The PDK used here is IHP SG13G2 with a modified .lib file: the timing, capacitance and power values were changed, while the .lef, .gds and wire RC files are unchanged. All results below are for the modified .lib, and differ from what the original PDK gives.

File: config.mk
export PLATFORM = ihp-sg13g2
export DESIGN_NAME = arbitro_rr_salida
export DESIGN_NICKNAME = d
export VERILOG_FILES = /design/src/rtl/arbitro_rr_salida_pkg.sv /design/src/rtl/arbitro_rr_salida_contadores.sv /design/src/rtl/arbitro_rr_salida.sv
export SDC_FILE = /design/constraint.sdc
export NUM_CORES = 1
export LEC_CHECK = 0
export BUFFER_PORTS_ARGS = -buffer_cell sg13g2_buf_2
export CAP_MARGIN = 20
export CORE_MARGIN = 20
export CORE_UTILIZATION = 49
export CTS_CLUSTER_SIZE = 8
export DETAILED_ROUTE_END_ITERATION = 6
export GPL_ROUTABILITY_DRIVEN = 0
export HOLD_SLACK_MARGIN = 0.03
export LIB_FILES = /design/modified/sg13g2_stdcell_typ_1p20V_25C.lib
export PLACE_DENSITY = 0.78
export SYNTH_ARGS = -nofsm -noshare
export SYNTH_HDL_FRONTEND = slang
export SYNTH_SLANG_ARGS = --single-unit
File: constraint.sdc
create_clock -name clk -period 1.1 [get_ports clk]
set_input_delay 0.275 -clock clk [delete_from_list [all_inputs] [get_ports clk]]
set_output_delay 0.275 -clock clk [all_outputs]
set_load 0.005 [all_outputs]
File: src/rtl/arbitro_rr_salida_pkg.sv
// Shared definitions for the PCIE egress round-robin merger: widths, VC count,
// FSM encodings and counter-select codes.
package arbitro_rr_salida_pkg;

  localparam int TAMANO_DATOS_DEF   = 12;
  localparam int ANCHO_CONTADOR_DEF = 5;
  localparam int NUM_VC             = 4;

  localparam logic [1:0] ST_RESET  = 2'd0;
  localparam logic [1:0] ST_ACTIVE = 2'd1;
  localparam logic [1:0] ST_PAUSE  = 2'd2;

  localparam logic [2:0] IDX_TOTAL = 3'd4;

  function automatic logic [1:0] vc_siguiente(input logic [1:0] vc);
    return vc + 2'd1;
  endfunction

endpackage

File: src/rtl/arbitro_rr_salida_contadores.sv
// Per-VC and total pushed-word counters with a registered req/idx read port.
module contadores_salida
  import arbitro_rr_salida_pkg::*;
#(
  parameter int ANCHO_CONTADOR = ANCHO_CONTADOR_DEF
) (
  input  logic                      clk,
  input  logic                      reset,
  input  logic                      inc_i,
  input  logic [1:0]                inc_vc_i,
  input  logic                      req_i,
  input  logic [2:0]                idx_i,
  output logic [ANCHO_CONTADOR-1:0] cuenta_o,
  output logic                      valid_cuenta_o
);

  // Entries 0..3 are VC0..VC3, entry NUM_VC is the total.
  logic [ANCHO_CONTADOR-1:0] cnt_q [NUM_VC+1];
  logic [ANCHO_CONTADOR-1:0] sel;
  logic [ANCHO_CONTADOR-1:0] cuenta_q;
  logic                      valid_q;

  always_comb begin
    sel = '0;
    if (idx_i <= IDX_TOTAL) sel = cnt_q[idx_i];
  end

  always_ff @(posedge clk) begin
    if (reset) begin
      for (int i = 0; i <= NUM_VC; i++) cnt_q[i] <= '0;
      cuenta_q <= '0;
      valid_q  <= 1'b0;
    end else begin
      // The read samples the pre-increment value; wrap is natural overflow.
      if (inc_i) begin
        cnt_q[{1'b0, inc_vc_i}] <= cnt_q[{1'b0, inc_vc_i}] + ANCHO_CONTADOR'(1);
        cnt_q[NUM_VC]           <= cnt_q[NUM_VC] + ANCHO_CONTADOR'(1);
      end
      valid_q <= req_i;
      if (req_i) cuenta_q <= sel;
    end
  end

  assign cuenta_o       = cuenta_q;
  assign valid_cuenta_o = valid_q;

endmodule

File: src/rtl/arbitro_rr_salida.sv
// Egress round-robin merger: drains four VC FIFOs into one stream with a
// two-cycle pop-to-push pipeline, honouring downstream almost-full.
module arbitro_rr_salida
  import arbitro_rr_salida_pkg::*;
#(
  parameter int TAMANO_DATOS   = TAMANO_DATOS_DEF,
  parameter int ANCHO_CONTADOR = ANCHO_CONTADOR_DEF
) (
  input  logic                      clk,
  input  logic                      reset,
  input  logic [3:0]                empty_in,
  input  logic [TAMANO_DATOS-1:0]   data_in0,
  input  logic [TAMANO_DATOS-1:0]   data_in1,
  input  logic [TAMANO_DATOS-1:0]   data_in2,
  input  logic [TAMANO_DATOS-1:0]   data_in3,
  input  logic                      almost_full_in,
  output logic [3:0]                pop_out,
  output logic [TAMANO_DATOS-1:0]   data_out,
  output logic                      push_out,
  input  logic                      req,
  input  logic [2:0]                idx,
  output logic [ANCHO_CONTADOR-1:0] cuenta,
  output logic                      valid_cuenta
);

  logic [1:0]              state_q, state_d;
  logic [1:0]              ptr_q, ptr_d;
  logic                    grant;
  logic [1:0]              grant_vc;
  logic [1:0]              cand;
  logic                    vld_p0;
  logic [1:0]              vc_p0;
  logic                    vld_p1;
  logic [TAMANO_DATOS-1:0] data_p1;
  logic [TAMANO_DATOS-1:0] data_sel;

  always_comb begin
    state_d = state_q;
    case (state_q)
      ST_RESET:  state_d = ST_ACTIVE;
      ST_ACTIVE: if (almost_full_in) state_d = ST_PAUSE;
      ST_PAUSE:  if (!almost_full_in) state_d = ST_ACTIVE;
      default:   state_d = ST_RESET;
    endcase
  end

  // First non-empty VC at or after the pointer, wrapping 3->0.
  always_comb begin
    grant    = 1'b0;
    grant_vc = ptr_q;
    cand     = ptr_q;
    for (int i = 0; i < NUM_VC; i++) begin
      cand = ptr_q + 2'(i);
      if (!grant && !empty_in[cand] && (state_q == ST_ACTIVE)) begin
        grant    = 1'b1;
        grant_vc = cand;
      end
    end
  end

  assign pop_out = grant ? 4'(4'b0001 << grant_vc) : 4'b0000;
  assign ptr_d   = grant ? vc_siguiente(grant_vc) : ptr_q;

  always_comb begin
    case (vc_p0)
      2'd0:    data_sel = data_in0;
      2'd1:    data_sel = data_in1;
      2'd2:    data_sel = data_in2;
      default: data_sel = data_in3;
    endcase
  end

  always_ff @(posedge clk) begin
    if (reset) begin
      state_q <= ST_RESET;
      ptr_q   <= 2'd0;
      vld_p0  <= 1'b0;
      vld_p1  <= 1'b0;
      data_p1 <= '0;
    end else begin
      state_q <= state_d;
      ptr_q   <= ptr_d;
      // p0: grant registered while the FIFO fetches the word
      vld_p0  <= grant;
      // p1: FIFO word captured and pushed downstream
      vld_p1  <= vld_p0;
      if (vld_p0) data_p1 <= data_sel;
    end
  end

  always_ff @(posedge clk) begin
    vc_p0 <= grant_vc;
  end

  assign push_out = vld_p1;
  assign data_out = data_p1;

  contadores_salida #(
    .ANCHO_CONTADOR(ANCHO_CONTADOR)
  ) u_contadores (
    .clk            (clk),
    .reset          (reset),
    .inc_i          (vld_p0),
    .inc_vc_i       (vc_p0),
    .req_i          (req),
    .idx_i          (idx),
    .cuenta_o       (cuenta),
    .valid_cuenta_o (valid_cuenta)
  );

endmodule

File: ihp-sg13g2_excerpts/config.mk
# Some lines of ihp-sg13g2/config.mk
# A value set with ?= is a default, which the design's own settings replace.
export DONT_USE_CELLS += \
sg13g2_lgcp_1 \
sg13g2_sighold \
sg13g2_slgcp_1 \
sg13g2_dfrbp_2
export CORE_MARGIN ?= 17.5
export PLACE_DENSITY ?= 0.65
export MIN_ROUTING_LAYER    ?= Metal2
export MAX_ROUTING_LAYER    ?= Metal5
File: ihp-sg13g2_excerpts/tech.lef
# Some lines of ihp-sg13g2/lef/sg13g2_tech.lef
LAYER Metal1
  TYPE ROUTING ;
  DIRECTION HORIZONTAL ;
  PITCH 0.42 ;
  WIDTH 0.16 ;
END Metal1
LAYER Metal2
  TYPE ROUTING ;
  DIRECTION VERTICAL ;
  PITCH 0.48 ;
  WIDTH 0.20 ;
END Metal2
LAYER Metal3
  TYPE ROUTING ;
  DIRECTION HORIZONTAL ;
  PITCH 0.42 ;
  WIDTH 0.20 ;
END Metal3
LAYER Metal4
  TYPE ROUTING ;
  DIRECTION VERTICAL ;
  PITCH 0.48 ;
  WIDTH 0.20 ;
END Metal4
LAYER Metal5
  TYPE ROUTING ;
  DIRECTION HORIZONTAL ;
  PITCH 0.42 ;
  WIDTH 0.20 ;
END Metal5
# Some lines of ihp-sg13g2/lef/sg13g2_stdcell.lef
SITE CoreSite
  CLASS CORE ;
  SIZE 0.48 BY 3.78 ;
END CoreSite
File: ihp-sg13g2_excerpts/setRC.tcl
# Some lines of ihp-sg13g2/setRC.tcl
# kohm/um and pF/um, for estimates until the routed wires are extracted.
set_layer_rc -layer Metal2 -resistance 2.53519E-03 -capacitance 1.69121E-04
set_layer_rc -layer Metal3 -resistance 1.54329E-03 -capacitance 1.82832E-04
set_layer_rc -layer Metal4 -resistance 6.31424E-04 -capacitance 1.66454E-04
set_layer_rc -layer Metal5 -resistance 6.84051E-04 -capacitance 8.57431E-05
set_wire_rc -signal -resistance 2.07259E-03 -capacitance 1.73072E-04
set_wire_rc -clock -resistance 2.48603E-03 -capacitance 1.44812E-04
File: ihp-sg13g2_excerpts/modified/cells.lib
/* Modified .lib (not the original IHP SG13G2 values) */
/* An excerpt, not the whole library; the values are the modified ones that the flow read. It holds,
   for a selection of cell families, the type with the most total area after synthesis of the first
   run. It also covers part of the worst setup path after layout of the first run. Some of that
   path's arcs have their delay table, with only the index points near the path's slews and loads.
   Of an arc's conditions, only those that set its delay on the path are kept. The other tables are
   samples, cut to their first index points. Other cells, attributes and tables are omitted. */
/* /design/modified/sg13g2_stdcell_typ_1p20V_25C.lib (modified) */
library (sg13g2_stdcell_typ_1p20V_25C) {
  delay_model : table_lookup;
  capacitive_load_unit (1,pf);
  leakage_power_unit : "1pW";
  time_unit : "1ns";
  voltage_unit : "1V";
  nom_voltage : 1.2;
  power_lut_template (POWER_7x7ds1) {
    variable_1 : input_transition_time;
    variable_2 : total_output_net_capacitance;
  }
  lu_table_template (TIMING_DELAY_7x7ds1) {
    variable_1 : input_net_transition;
    variable_2 : total_output_net_capacitance;
  }
  power_lut_template (passive_POWER_7x1ds1) {
    variable_1 : input_transition_time;
  }
  cell (sg13g2_a21oi_1) {
    area : 9.072;
    cell_leakage_power : 120.201;
    pin (Y) {
      direction : "output";
      function : "!((A1*A2)+B1)";
    }
    pin (A1) {
      direction : "input";
      capacitance : 0.00316462;
    }
    pin (A2) {
      direction : "input";
      capacitance : 0.00320196;
    }
    pin (B1) {
      direction : "input";
      capacitance : 0.0030222;
    }
  }
  cell (sg13g2_a21oi_2) {
    area : 14.5152;
    pin (Y) {
      direction : "output";
      function : "!((A1*A2)+B1)";
      timing () {
        related_pin : "A1";
        timing_sense : negative_unate;
        timing_type : combinational;
        cell_fall (TIMING_DELAY_7x7ds1) {
          index_1 ("0.0186, 0.0966");
          index_2 ("0.001, 0.0468");
          values ( \
            "0.0415087, 0.153673", \
            "0.0732825, 0.202009" \
          );
        }
      }
    }
    pin (A1) {
      direction : "input";
      capacitance : 0.00610369;
    }
    pin (A2) {
      direction : "input";
      capacitance : 0.00638429;
    }
    pin (B1) {
      direction : "input";
      capacitance : 0.00592212;
    }
  }
  cell (sg13g2_and2_1) {
    area : 9.072;
    cell_leakage_power : 249.074;
    pin (X) {
      direction : "output";
      function : "(A*B)";
      timing () {
        related_pin : "A";
        timing_sense : positive_unate;
        timing_type : combinational;
        cell_rise (TIMING_DELAY_7x7ds1) {
          index_1 ("0.0186, 0.0966");
          index_2 ("0.001, 0.0234, 0.039");
          values ( \
            "0.0424304, 0.0864525, 0.114422", \
            "0.0630318, 0.107677, 0.135598" \
          );
        }
      }
    }
    pin (A) {
      direction : "input";
      capacitance : 0.0020849;
    }
    pin (B) {
      direction : "input";
      capacitance : 0.00207962;
    }
  }
  cell (sg13g2_buf_1) {
    area : 7.2576;
    cell_leakage_power : 113.627;
    pin (X) {
      direction : "output";
      function : "A";
    }
    pin (A) {
      direction : "input";
      capacitance : 0.00174281;
    }
  }
  cell (sg13g2_buf_2) {
    area : 9.072;
    pin (X) {
      direction : "output";
      function : "A";
      timing () {
        related_pin : "A";
        timing_sense : positive_unate;
        timing_type : combinational;
        cell_rise (TIMING_DELAY_7x7ds1) {
          index_1 ("0.0186, 0.0966, 0.174, 0.3294");
          index_2 ("0.001, 0.0468");
          values ( \
            "0.035323, 0.0795073", \
            "0.0589103, 0.103775", \
            "0.0741718, 0.11997", \
            "0.096259, 0.144722" \
          );
        }
      }
    }
    pin (A) {
      direction : "input";
      capacitance : 0.00201683;
    }
  }
  cell (sg13g2_dfrbpq_1) {
    area : 48.9888;
    cell_leakage_power : 571.778;
    pin (Q) {
      direction : "output";
      function : "IQ";
    }
    pin (CLK) {
      direction : "input";
      capacitance : 0.00218805;
      internal_power () {
        rise_power (passive_POWER_7x1ds1) {
          index_1 ("0.0186, 0.0966");
          values ( \
            "0.00905838, 0.00874161" \
          );
        }
      }
    }
    pin (D) {
      direction : "input";
      capacitance : 0.0011215;
    }
    pin (RESET_B) {
      direction : "input";
      capacitance : 0.00401846;
    }
    ff (IQ,IQN) {
      clear : "RESET_B'";
      clocked_on : "CLK";
      next_state : "D";
    }
  }
  cell (sg13g2_dfrbpq_2) {
    area : 50.8032;
    pin (Q) {
      direction : "output";
      function : "IQ";
      timing () {
        related_pin : "CLK";
        timing_sense : non_unate;
        timing_type : rising_edge;
        cell_rise (TIMING_DELAY_7x7ds1) {
          index_1 ("0.0186, 0.0966, 0.174");
          index_2 ("0.001, 0.0468, 0.078");
          values ( \
            "0.154081, 0.220105, 0.26018", \
            "0.188626, 0.254642, 0.294686", \
            "0.212258, 0.27826, 0.318266" \
          );
        }
      }
    }
    pin (CLK) {
      direction : "input";
      capacitance : 0.00219546;
    }
    pin (D) {
      direction : "input";
      capacitance : 0.00112439;
    }
    pin (RESET_B) {
      direction : "input";
      capacitance : 0.00405327;
    }
    ff (IQ,IQN) {
      clear : "RESET_B'";
      clocked_on : "CLK";
      next_state : "D";
    }
  }
  cell (sg13g2_inv_1) {
    area : 5.4432;
    cell_leakage_power : 88.2045;
    pin (Y) {
      direction : "output";
      function : "!(A)";
      timing () {
        related_pin : "A";
        timing_sense : negative_unate;
        timing_type : combinational;
        cell_rise (TIMING_DELAY_7x7ds1) {
          index_1 ("0.0186, 0.0966, 0.174");
          index_2 ("0.001, 0.0234, 0.039");
          values ( \
            "0.0236494, 0.0976314, 0.147358", \
            "0.0458084, 0.146486, 0.198193", \
            "0.0568782, 0.185185, 0.242923" \
          );
        }
      }
    }
    pin (A) {
      direction : "input";
      capacitance : 0.00266673;
    }
  }
  cell (sg13g2_mux4_1) {
    area : 38.1024;
    cell_leakage_power : 674.214;
    pin (X) {
      direction : "output";
      function : "(A0*(!S0*!S1))+(A1*(S0*!S1))+(A2*(!S0*S1))+(A3*(S0*S1))";
      timing () {
        related_pin : "S0";
        timing_sense : negative_unate;
        timing_type : combinational;
        when : "(A2 * !A3 * S1)";
        cell_fall (TIMING_DELAY_7x7ds1) {
          index_1 ("0.0186, 0.0966");
          index_2 ("0.001, 0.0234, 0.039");
          values ( \
            "0.183145, 0.259232, 0.297045", \
            "0.220362, 0.296317, 0.334231" \
          );
        }
      }
      internal_power () {
        related_pin : "S1";
        rise_power (POWER_7x7ds1) {
          index_1 ("0.0186, 0.0966, 0.174");
          index_2 ("0.001, 0.0234");
          values ( \
            "0.00691592, 0.00719417", \
            "0.00718878, 0.00752581", \
            "0.00744169, 0.00769661" \
          );
        }
      }
    }
    pin (A0) {
      direction : "input";
      capacitance : 0.00211462;
    }
    pin (A1) {
      direction : "input";
      capacitance : 0.0020974;
    }
    pin (A2) {
      direction : "input";
      capacitance : 0.0021136;
    }
    pin (A3) {
      direction : "input";
      capacitance : 0.00216054;
    }
    pin (S0) {
      direction : "input";
      capacitance : 0.00626907;
    }
    pin (S1) {
      direction : "input";
      capacitance : 0.00381372;
    }
  }
  cell (sg13g2_nand3_1) {
    area : 9.072;
    cell_leakage_power : 142.111;
    pin (Y) {
      direction : "output";
      function : "!(A*B*C)";
      timing () {
        related_pin : "A";
        timing_sense : negative_unate;
        timing_type : combinational;
        cell_rise (TIMING_DELAY_7x7ds1) {
          index_1 ("0.0186, 0.0966");
          index_2 ("0.001, 0.0234");
          values ( \
            "0.0210073, 0.0732975", \
            "0.0404212, 0.108542" \
          );
        }
      }
    }
    pin (A) {
      direction : "input";
      capacitance : 0.00221742;
    }
    pin (B) {
      direction : "input";
      capacitance : 0.00231731;
    }
    pin (C) {
      direction : "input";
      capacitance : 0.00229396;
    }
  }
  cell (sg13g2_nor2b_1) {
    area : 9.072;
    cell_leakage_power : 285.265;
    pin (Y) {
      direction : "output";
      function : "!(A+!B_N)";
      internal_power () {
        related_pin : "B_N";
        rise_power (POWER_7x7ds1) {
          index_1 ("0.0186, 0.0966, 0.174");
          index_2 ("0.001, 0.0234, 0.039");
          values ( \
            "0.00406023, 0.00421588, 0.00420476", \
            "0.00396752, 0.00416674, 0.00425392", \
            "0.00393649, 0.00411947, 0.00412582" \
          );
        }
      }
    }
    pin (A) {
      direction : "input";
      capacitance : 0.00230955;
    }
    pin (B_N) {
      direction : "input";
      capacitance : 0.00179008;
    }
  }
  cell (sg13g2_nor3_2) {
    area : 16.3296;
    pin (Y) {
      direction : "output";
      function : "!(A+B+C)";
      timing () {
        related_pin : "C";
        timing_sense : negative_unate;
        timing_type : combinational;
        cell_rise (TIMING_DELAY_7x7ds1) {
          index_1 ("0.0186, 0.0966");
          index_2 ("0.001, 0.0468");
          values ( \
            "0.0393532, 0.215497", \
            "0.0590983, 0.240413" \
          );
        }
      }
    }
    pin (A) {
      direction : "input";
      capacitance : 0.00455016;
    }
    pin (B) {
      direction : "input";
      capacitance : 0.00454392;
    }
    pin (C) {
      direction : "input";
      capacitance : 0.00440176;
    }
  }
  cell (sg13g2_o21ai_1) {
    area : 9.072;
    cell_leakage_power : 220.354;
    pin (Y) {
      direction : "output";
      function : "!((A1+A2)*B1)";
      timing () {
        related_pin : "A1";
        timing_sense : negative_unate;
        timing_type : combinational;
        cell_rise (TIMING_DELAY_7x7ds1) {
          index_1 ("0.0186, 0.0966, 0.174");
          index_2 ("0.001, 0.0234");
          values ( \
            "0.0775361, 0.259407", \
            "0.110604, 0.296997", \
            "0.132105, 0.329167" \
          );
        }
      }
    }
    pin (A1) {
      direction : "input";
      capacitance : 0.00273096;
    }
    pin (A2) {
      direction : "input";
      capacitance : 0.00270589;
    }
    pin (B1) {
      direction : "input";
      capacitance : 0.0025998;
    }
  }
  cell (sg13g2_or2_1) {
    area : 9.072;
    cell_leakage_power : 242.428;
    pin (X) {
      direction : "output";
      function : "(A+B)";
      timing () {
        related_pin : "A";
        timing_sense : positive_unate;
        timing_type : combinational;
        cell_rise (TIMING_DELAY_7x7ds1) {
          index_1 ("0.0186, 0.0966, 0.174");
          index_2 ("0.001, 0.0234, 0.039");
          values ( \
            "0.0366384, 0.0795216, 0.107753", \
            "0.0607948, 0.104018, 0.132284", \
            "0.0763731, 0.120162, 0.148401" \
          );
        }
      }
    }
    pin (A) {
      direction : "input";
      capacitance : 0.00266625;
    }
    pin (B) {
      direction : "input";
      capacitance : 0.00248089;
    }
  }
  cell (sg13g2_tiehi) {
    area : 7.2576;
    cell_leakage_power : 116.132;
    pin (L_HI) {
      direction : "output";
      function : "1";
    }
  }
  cell (sg13g2_xnor2_1) {
    area : 14.5152;
    cell_leakage_power : 251.249;
    pin (Y) {
      direction : "output";
      function : "!(A^B)";
      timing () {
        related_pin : "A";
        timing_sense : non_unate;
        timing_type : combinational;
        cell_rise (TIMING_DELAY_7x7ds1) {
          index_1 ("0.0186, 0.0966");
          index_2 ("0.001, 0.0234, 0.039");
          values ( \
            "0.0353575, 0.12117, 0.179626", \
            "0.0532596, 0.142079, 0.200771" \
          );
        }
      }
    }
    pin (A) {
      direction : "input";
      capacitance : 0.004385;
    }
    pin (B) {
      direction : "input";
      capacitance : 0.00396888;
    }
  }
}
The following results are with the modified .lib, not the original.
# Cells and area after synthesis of the first run, for the excerpt's cell types
[synth_cell_usage]
columns = ["cell", "n", "total_area_um2"]
rows = [
  ["dfrbpq_1", 51, 2498.4],
  ["mux4_1", 24, 914.5],
  ["nor2b_1", 28, 254.0],
  ["nand3_1", 22, 199.6],
  ["a21oi_1", 18, 163.3],
  ["buf_1", 20, 145.2],
  ["o21ai_1", 15, 136.1],
  ["xnor2_1", 9, 130.6],
  ["and2_1", 3, 27.2],
  ["or2_1", 2, 18.1],
  ["inv_1", 3, 16.3],
  ["buf_2", 1, 9.1],
  ["tiehi", 1, 7.3],
  ["types not in the excerpt (12)", 83, 903.6],
  ["total", 280, 5423.2],
]

# Slew, load and delay along the final worst setup path of the first run
# Extracted parasitics: loads include the wires, and delays are computed at the effective capacitance, not at the whole load.
[layout_path_start]
path_type = "register to output"
launch_clock_arrival_ns = 0.1267
[layout_path_arcs]
columns = ["cell", "pins", "edges", "wire_delay_in_ns", "input_slew_ns", "fanout", "output_load_pF", "arc_delay_ns"]
rows = [
  ["dfrbpq_2", "CLK to Q", "rise to rise", 0.0000, 0.0260, 4, 0.0207, 0.1855],
  ["buf_2", "A to X", "rise to rise", 0.0006, 0.0498, 1, 0.0085, 0.0520],
  ["mux4_1", "S0 to X", "rise to fall", 0.0000, 0.0188, 2, 0.0055, 0.1986],
  ["o21ai_1", "A1 to Y", "fall to rise", 0.0000, 0.0421, 1, 0.0059, 0.1274],
  ["buf_2", "A to X", "rise to rise", 0.0001, 0.1076, 3, 0.0207, 0.0803],
  ["a21oi_2", "A1 to Y", "rise to fall", 0.0003, 0.0342, 2, 0.0102, 0.0710],
  ["nor3_2", "C to Y", "fall to rise", 0.0001, 0.0607, 1, 0.0044, 0.0631],
  ["buf_2", "A to X", "rise to rise", 0.0000, 0.0590, 1, 0.0094, 0.0556],
]
[layout_capture]
arrival_time_ns = 0.9614
required_ns = 0.8250
setup_slack_ns = -0.1364

The following results are with the modified .lib, not the original.
==> run metrics, run 1 <==
outcome=finished, violations left; violated checks=setup timing; largest family of logic cells by synthesized area=multiplexers; Core Rows=27; worst r2r src=ptr_q[1]$_SDFFE_PP0P_; vias in the first global route=2443; CP required=0.82 ns; post-route ant nets=0; worst-margin pin slew=between 0.15 and 0.2 ns; Reg clk slew, reported paths=0.03 ns; Tcrit/Tclk final=112%; Synth Cell Area=5420 sq um; Worst setup SP type=register; Num CTS Buffers=9; max-fanout violation count=0; #FFs+latches synth=just over 50; largest net degree at the start of global routing=9; initial antenna violation count=0; Max Freq=approximately 0.8 GHz; die width=145 um; TritonCTS Sinks=between 50 and 60; Antenna diodes=0; number of DRC markers in iteration 0=134; R2R setup slack=0.11 ns; worst hold path depth=2; DP Wirelength=8910 um; IO Count=82; Setup CP Type=reg2out; xor/xnor share of the synthesized area=3.48%; TritonCTS clock tree=built; initial core utilization=50.8%; Ys Warns=4; MaxCap Viol Count=0; Final setup viols=4; Die Span Y=between 100 and 150 um; Setup WS post-layout=-0.136 ns; multiplexer share of the synthesized area=21.5%; Min-Delay Path Class=reg2reg; PwrDens=556 nW/um^2; Post-Synthesis Cells=280; Max FO, Critical Path=4; CTS Buffer Depth=2; Fin. Hold Viols=0; number of I/O port buffers=81; TAP cells=0; total wire length=~11000 um; fill count=around 530; slew margin rel.=92.3%; overflow left after global routing=0; area delta synth->final=26.1%; DRC viols=0; Total GRT Usage=6.82%; vias=2449; crit path time final=1.24 ns; maximum VDD drop=5.12 mV; CTS root buffer=buf_4; cts hold-fix bufs=0; setup TNS=-0.496 ns; layout cell share with drive strength beyond 1=23.5%; placed inst area=6620 sq um; clk_skew=0.00358 ns; commonest non-fill, non-tap cell in the layout=buf_2; Pleak=around 500 nW; final core occ=64.0%; simple-gate share of the synthesized area=between 10% and 20%; Compound-Gate Fraction of Synth Area=5.99%; Layout Nets=503; Hold Startpoint=u_contadores.cnt_q[4][4]$_SDFFCE_PN0P_; RSZ-0062 raised after global routing=yes; H-tree depth=3; final instance area=6840 sq um; max-slew violations=0; Hold EP=u_contadores.cnt_q[4][4]$_SDFFCE_PN0P_; Worst Setup End Kind=primary output; wire per inst=24.5 um; FF+latch area=2500 sq um; Crit Reg-Reg Endpoint=ptr_q[1]$_SDFFE_PP0P_; drt pass-1 iters=4; first-pass GRT wire length=around 16000 um; WP data arrival=0.96 ns; syn_area_per_cell=~19 sq um; Multi-input gate area=between 2000 and 3000 sq um; Die Area=21100 sq um; R2R cell count=8; commonest non-fill, non-tap cells in the layout=buf_2 (90), tiehi (51), dfrbpq_1 (49); worst skew pair latency=0.13 ns; routed vias/inst=5.48; CORE AREA=10700 sq um; register area share after synthesis=46.1%; post-synth cell types=25
==> worst max-delay path by stage <==
| stage | start | end | slack [ns] | depth (start not counted) |
|---|---|---|---|---|
| 2_1_floorplan | empty_in[1] | pop_out[0] | -0.06 | 6 |
| 3_3_place_gp | empty_in[1] | pop_out[0] | -0.06 | 9 |
| 3_5_place_dp | empty_in[1] | pop_out[0] | -0.12 | 9 |
| 4_1_cts | ptr_q[1]$_SDFFE_PP0P_ | pop_out[0] | -0.12 | 7 |
| 5_1_grt | ptr_q[1]$_SDFFE_PP0P_ | pop_out[2] | -0.23 | 8 |
| 6_report | ptr_q[1]$_SDFFE_PP0P_ | pop_out[0] | -0.14 | 7 |
==> area by class of cell <==
class / instances / area share [%]
multi-input combinational: 202 / 39.5
tie: 51 / 5.41
timing repair buffer: 126 / 15.6
clock buffer: 14 / 2.57
inverter: 3 / 0.239
sequential: 51 / 36.6
==> registers in the layout, indices dropped and copies added, names as in the netlist <==
register and flops:
u_contadores.cnt_q 25, data_out 12, u_contadores.cuenta_o 5, ptr_q 2, state_q 2, vc_p0 2, push_out 1, u_contadores.valid_cuenta_o 1
vld_p0 1
==> per-layer routing <==
metal	GRT usage [%]	vias to the layer above	wire [um]
Metal2	18.6	1050	6230
Metal5	0	-	0
Metal4	0.350	0	425
Metal1	-	1336	-
Metal3	9.48	63	4310
==> critical path: stages, from the launching register on <==
cell and delay, ns:
dfrbpq_2 0.19, buf_2 0.05, mux4_1 0.20, o21ai_1 0.13
buf_2 0.08, a21oi_2 0.07, nor3_2 0.06, buf_2 0.06
==> per-stage QoR <==
step	instances	power, W	worst slack (ns)	hold slack [ns]
global route	447	0.00396	-0.234	0.264
global placement	430	0.00301	-0.0640	0.253
detailed placement	430	0.00304	-0.124	0.263
CTS	446	0.00381	-0.116	0.267
floorplan	330	0.00281	-0.0641	0.239
finish	447	0.00380	-0.136	0.266
==> what timing repair did <==
| item | 4_1_cts | 5_1_grt |
|---|---|---|
| pin swaps | 2 | 0 |
| gates resized for setup | 5 | 0 |
| setup buffers | 2 | 1 |
| cloned | 0 | 0 |
| setup endpoints to repair | 4 | 4 |
==> cells in the mapped netlist <==
| cell | n | area share [%] |
|---|---|---|
| a21o_1 | 2 | 0.47 |
| a21oi_1 | 18 | 3.0 |
| and2_1 | 3 | 0.50 |
| buf_1 | 20 | 2.7 |
| buf_16 | 1 | 0.84 |
| buf_2 | 1 | 0.17 |
| buf_8 | 1 | 0.43 |
| dfrbpq_1 | 51 | 46 |
| inv_1 | 3 | 0.30 |
| mux2_1 | 14 | 4.7 |
| mux4_1 | 24 | 17 |
| nand2_1 | 8 | 1.1 |
| nand2b_1 | 13 | 2.2 |
| nand3_1 | 22 | 3.7 |
| nand3b_1 | 1 | 0.23 |
| nand4_1 | 5 | 1.0 |
| nor2_1 | 31 | 4.1 |
| nor2b_1 | 28 | 4.7 |
| nor3_1 | 2 | 0.33 |
| nor4_1 | 1 | 0.20 |
| o21ai_1 | 15 | 2.5 |
| or2_1 | 2 | 0.33 |
| tiehi | 1 | 0.13 |
| xnor2_1 | 9 | 2.4 |
| xor2_1 | 4 | 1.1 |
==> report_power, final <==
part           internal [W]  switching, W
Clock              0.000401      0.000357
Sequential          0.00216     0.0000568
Combinational      0.000512      0.000310
Total               0.00307      0.000724
==> cells by family (layout without fill, tap and decap cells) <==
family          Yosys count  in the layout
simple gates            116            116
flops                    51             51
mux                      38             38
compound gates           35             35
buf+inv                  26            143
xor+xnor                 13             13
other cells               1             51
(Power assumes the default switching activity.)
==> run 2: changes to the inputs <==
CORE_MARGIN = 22   (was 20)
The following results are with the modified .lib, not the original.
==> run 2 against run 1 <==
Effect of this change: the flow still finishes with violations (setup timing); first-iteration DRC count is 8.2% lower; sequential share of layout area hardly changed; combinational power hardly changed; largest power group unchanged; final cell count is 0.22% lower; non-clock buffer count is 1 lower; critical endpoint unchanged; maximum frequency is 1.2% higher.
==> run metrics, run 2 (synthesized netlist as in run 1, its figures left out) <==
Max FO, Critical Path=4; Crit Reg-Reg Endpoint=u_contadores.cnt_q[1][2]$_SDFFCE_PN0P_; post-route ant nets=0; Crit path largest cell delay=0.15 ns; number of DRC markers in iteration 0=123; Psw=about 0.0007 W; outcome=finished, violations left; Reg with most FFs=u_contadores.cnt_q; CP Depth=10; worst-margin pin slew=0.190 ns; DP Wirelength=8770 um; Fin. Hold Viols=0; Worst setup SP type=input port; H-tree depth=3; initial antenna violation count=0; overflow left after global routing=0; Multi-input gate area=2710 sq um; largest net degree at the start of global routing=9; Max Freq=0.818 GHz; violated checks=setup timing; Pleak=504 nW; wire per inst=24.2 um; worst r2r src=vc_p0[0]$_DFF_P_; layout cell share with drive strength beyond 1=23.5%; Worst Setup End Kind=primary output; RSZ-0062 raised after global routing=yes; fill count=543; R2R cell count=4; Setup CP Type=in2out; Reg clk slew, reported paths=around 0.030 ns; slew margin rel.=between 90% and 100%; Internal=between 0.003 and 0.004 W; TritonCTS clock tree=built; final instance area=6830 sq um; TritonCTS Sinks=51; maximum VDD drop=4.03 mV; Setup WS post-layout=-0.122 ns; WHS=0.257 ns; Num CTS Buffers=9; CTS Buffer Depth=2; total wire length=10800 um; area delta synth->final=26.0%; PwrDens=about 550 nW/um^2; final core occ=63.7%; number of I/O port buffers=81; crit path time final=1.22 ns; flip-flop count of the largest register after layout=25; cts hold-fix bufs=0; Seq pwr share=58.7%; Total GRT Usage=6.56%; die width=between 100 and 150 um; commonest non-fill, non-tap cells in the layout=buf_2 (88), tiehi (51), dfrbpq_1 (49); Min-Delay Path Class=in2reg; max-slew violations=0; critical path's top delay family=simple AND/OR/NAND/NOR gates; Tcrit/Tclk final=111%; DRC viols=0; initial core utilization=50.5%; Final setup viols=4; clk_skew=0.00246 ns; clock share of power=19.7%; placed inst area=6630 sq um; TAP cells=0; Layout Nets=between 500 and 600; Slowest-stage cell, CP=mux4_1; first-pass GRT wire length=16500 um; FF+latch area=2500 sq um; CTS root buffer=buf_4; drt pass-1 iters=4; critical path cell sequence=buf_2 > buf_1 > nand2b_1 > mux4_1 > buf_1 > nand3_1 > nor2_1 > a21oi_2 > nor3_2 > buf_2; Die Span Y=149 um; Antenna diodes=0; IO Count=between 80 and 90; crit path buf inv count=4; MaxCap Viol Count=0; CORE AREA=about 11000 sq um; Die Area=22300 sq um; worst setup path end=pop_out[0]; worst skew pair latency=~0.13 ns; commonest non-fill, non-tap cell in the layout=buf_2; CP required=0.82 ns; routed vias/inst=between 5 and 6; Worst Setup SP=empty_in[1]; vias in the first global route=between 2000 and 3000; max-fanout violation count=0; Core Rows=27; Switching Fraction=18.9%; Comb pwr share=about 22%; WP data arrival=0.95 ns; R2R setup slack=0.13 ns; vias=2430
==> run 2: cell types whose count changed in the layout (fill, tap and decap cells not counted), sizes merged <==
cell | before | now
buf | 140 | 139
==> run 2: what timing repair did <==
item / in CTS / in global routing
cloned: 0 / 0
gates resized for setup: 4 / 2
pin swaps: 2 / 0
setup endpoints to repair: 4 / 4
setup buffers: 0 / 1
==> run 2: layout make-up <==
cell class | instances | share of cell area (%)
Clock buffer | 14 | 2.58
Tie cell | 51 | 5.42
Inverter | 3 | 0.239
Multi-Input combinational cell | 202 | 39.7
Timing Repair Buffer | 125 | 15.5
Sequential cell | 51 | 36.6
==> run 2: metal layers <==
metal | GRT usage [%] | vias up | wire [um]
Metal3 | 9.34 | 37 | 4410
Metal4 | 0 | 0 | 140
Metal5 | 0 | - | 0
Metal1 | - | 1328 | -
Metal2 | 18.0 | 1065 | 6260
==> run 2: worst min-delay path by stage <==
stage,start,to,slack [ns],depth (start not counted)
floorplan,vld_p0$_SDFF_PP0_,push_out$_SDFF_PP0_,0.24,1
global placement,vld_p0$_SDFF_PP0_,push_out$_SDFF_PP0_,0.25,1
detailed placement,vld_p0$_SDFF_PP0_,push_out$_SDFF_PP0_,0.25,1
CTS,reset,push_out$_SDFF_PP0_,0.25,2
global route,reset,push_out$_SDFF_PP0_,0.25,2
finish,reset,push_out$_SDFF_PP0_,0.26,2
==> run 2: power by group through the flow <==
stage	clock [W]	sequential, W	combinational (W)
2_1_floorplan	0	0.00220	0.000610
3_3_place_gp	0	0.00223	0.000779
3_5_place_dp	0	0.00224	0.000801
4_1_cts	0.000767	0.00222	0.000812
5_1_grt	0.000826	0.00223	0.000885
6_report	0.000746	0.00222	0.000820
==> run 2: metrics by stage <==
| stage | TNS (ns) | worst slack [ns] | instances | power, W |
|---|---|---|---|---|
| finish | -0.444 | -0.122 | 446 | 0.00379 |
| global route | -0.755 | -0.205 | 446 | 0.00394 |
| CTS | -0.390 | -0.104 | 445 | 0.00380 |
| detailed placement | -0.384 | -0.101 | 431 | 0.00304 |
| global placement | -0.220 | -0.0608 | 431 | 0.00301 |
| floorplan | -0.250 | -0.0641 | 330 | 0.00281 |
==> run 3: changes to the inputs <==
SLEW_MARGIN = 30   (was not set)
TNS_END_PERCENT = 50   (was not set)
The following results are with the modified .lib, not the original.
==> run 3 against run 2 <==
Effect of this change: the flow still finishes with violations (setup timing); non-clock buffer count up 5; hold slack worse by 0.0022 ns; utilization up 0.46 points; count of clock-buffer cells in the layout unchanged; largest power group unchanged.
==> run metrics, run 3 (synthesized netlist as in run 1, its figures left out) <==
DP Wirelength=8760 um; final instance area=6880 sq um; placed inst area=6630 sq um; slew margin rel.=92.6%; number of DRC markers in iteration 0=118; TritonCTS Sinks=51; maximum VDD drop=approximately 4.8 mV; routed vias/inst=5.42; clk_skew=0.00239 ns; commonest non-fill, non-tap cell in the layout=buf_2; Slowest-stage cell, CP=dfrbpq_2; Core Rows=27; worst skew pair latency=roughly 0.13 ns; initial core utilization=50.5%; Tcrit/Tclk final=114%; vias=2443; post-route ant nets=0; Final setup viols=4; drt pass-1 iters=4; initial antenna violation count=0; worst slack at placement=-0.112 ns; Pleak=491 nW; H-tree depth=3; crit path time final=1.26 ns; Reg with most FFs=u_contadores.cnt_q; R2R cell count=10; Hold Startpoint=reset; vias in the first global route=2459; overflow left after global routing=0; worst hold path depth=2; CORE AREA=10700 sq um; Fin. Hold Viols=0; TritonCTS clock tree=built; WP data arrival=0.98 ns; Min-Delay Path Class=in2reg; Die Span Y=149 um; Max Freq=0.795 GHz; critical path cell sequence=mux2_1 > nand4_1 > and2_1 > o21ai_1 > buf_2 > a21oi_2 > nor3_2 > buf_2; Total GRT Usage=6.58%; worst-margin pin slew=0.186 ns; first-pass GRT wire length=16400 um; CP required=slightly above 0.8 ns; max-slew violations=0; Worst setup SP type=register; number of I/O port buffers=81; fill count=548; Max FO, Critical Path=4; Crit path largest cell delay=approximately 0.19 ns; R2R setup slack=approximately 0.090 ns; Hold EP=push_out$_SDFF_PP0_; commonest non-fill, non-tap cells in the layout=buf_2 (89), tiehi (51), dfrbpq_1 (49); PwrDens=553 nW/um^2; Reg clk slew, reported paths=about 0.03 ns; Num CTS Buffers=9; DRC viols=0; layout cell share with drive strength beyond 1=23.7%; Crit Reg-Reg Endpoint=ptr_q[1]$_SDFFE_PP0P_; Worst Setup End Kind=primary output; Worst Setup SP=ptr_q[1]$_SDFFE_PP0P_; TAP cells=0; RSZ-0062 raised after global routing=yes; IO Count=82; flip-flop count of the largest register after layout=25; outcome=finished, violations left; largest net degree at the start of global routing=9; Layout Nets=507; CTS root buffer=buf_4; total wire length=10900 um; wire per inst=24.1 um; Setup WS post-layout=-0.159 ns; cts hold-fix bufs=0; MaxCap Viol Count=0; CP dominant cell by count=buf_2; die width=~150 um; violated checks=setup timing; Antenna diodes=0; area delta synth->final=26.9%; Die Area=about 22000 sq um; worst r2r src=ptr_q[1]$_SDFFE_PP0P_; max-fanout violation count=0; CTS Buffer Depth=2; Setup CP Type=reg2out
-- run 3: changes by cell type in the layout (fill, tap and decap cells not counted), sizes merged --
cell	previous run	this run
buf	139	144
-- run 3: final cells by class --
class                      count  area [sq um]  share of cell area [%]
sequential                    51          2500                    36.4
clock buffer                  14           176                    2.56
multi-input combinational    202          2720                    39.5
tie                           51           370                    5.38
inverter                       3          16.3                   0.237
timing repair buffer         130          1100                    15.9
-- run 3: worst max-delay path by stage --
stage                      end  slack (ns)  depth (start not counted)
floorplan           pop_out[0]       -0.06                          6
global placement    pop_out[0]       -0.06                          9
detailed placement  pop_out[0]       -0.11                          9
CTS                 pop_out[0]       -0.12                          8
global route        pop_out[1]       -0.22                          8
finish              pop_out[1]       -0.16                          8
-- run 3: through the flow --
step	TNS, ns	std cells	power, W	hold WS [ns]	util, %
floorplan	-0.250	330	0.00281	0.239	-
global placement	-0.204	431	0.00301	0.249	61.8
detailed placement	-0.412	431	0.00303	0.252	61.8
CTS	-0.433	446	0.00381	0.250	63.6
global route	-0.804	451	0.00397	0.257	64.1
finish	-0.561	451	0.00381	0.255	64.1
-- run 3: where the power goes --
part,total (W),switching (W),internal [W]
Combinational,0.000837,0.000315,0.000522
Clock,0.000753,0.000352,0.000401
Sequential,0.00222,0.0000569,0.00216
-- run 3: timing repair --
item	4_1_cts	5_1_grt
pin swaps	3	1
endpoints found under the setup margin	4	4
gates resized for setup	4	3
setup buffers	1	5
-- run 3: metal layers --
layer,track usage (%),wire length [um],share of wire [%],up-vias
Metal1,-,-,-,1337
Metal2,18.0,6200,57,1061
Metal3,9.44,4450,41,45
Metal4,0,221,2.0,0
Metal5,0,0,0,-
-- run 3: worst max-delay path: cells and delay by family (launching register included) --
kind,cells,cell delay (ns)
AO/OA/AOI/OAI,2,0.17
buffers and inverters,2,0.12
flip-flops,1,0.19
multiplexers,1,0.13
AND/OR/NAND/NOR,3,0.24
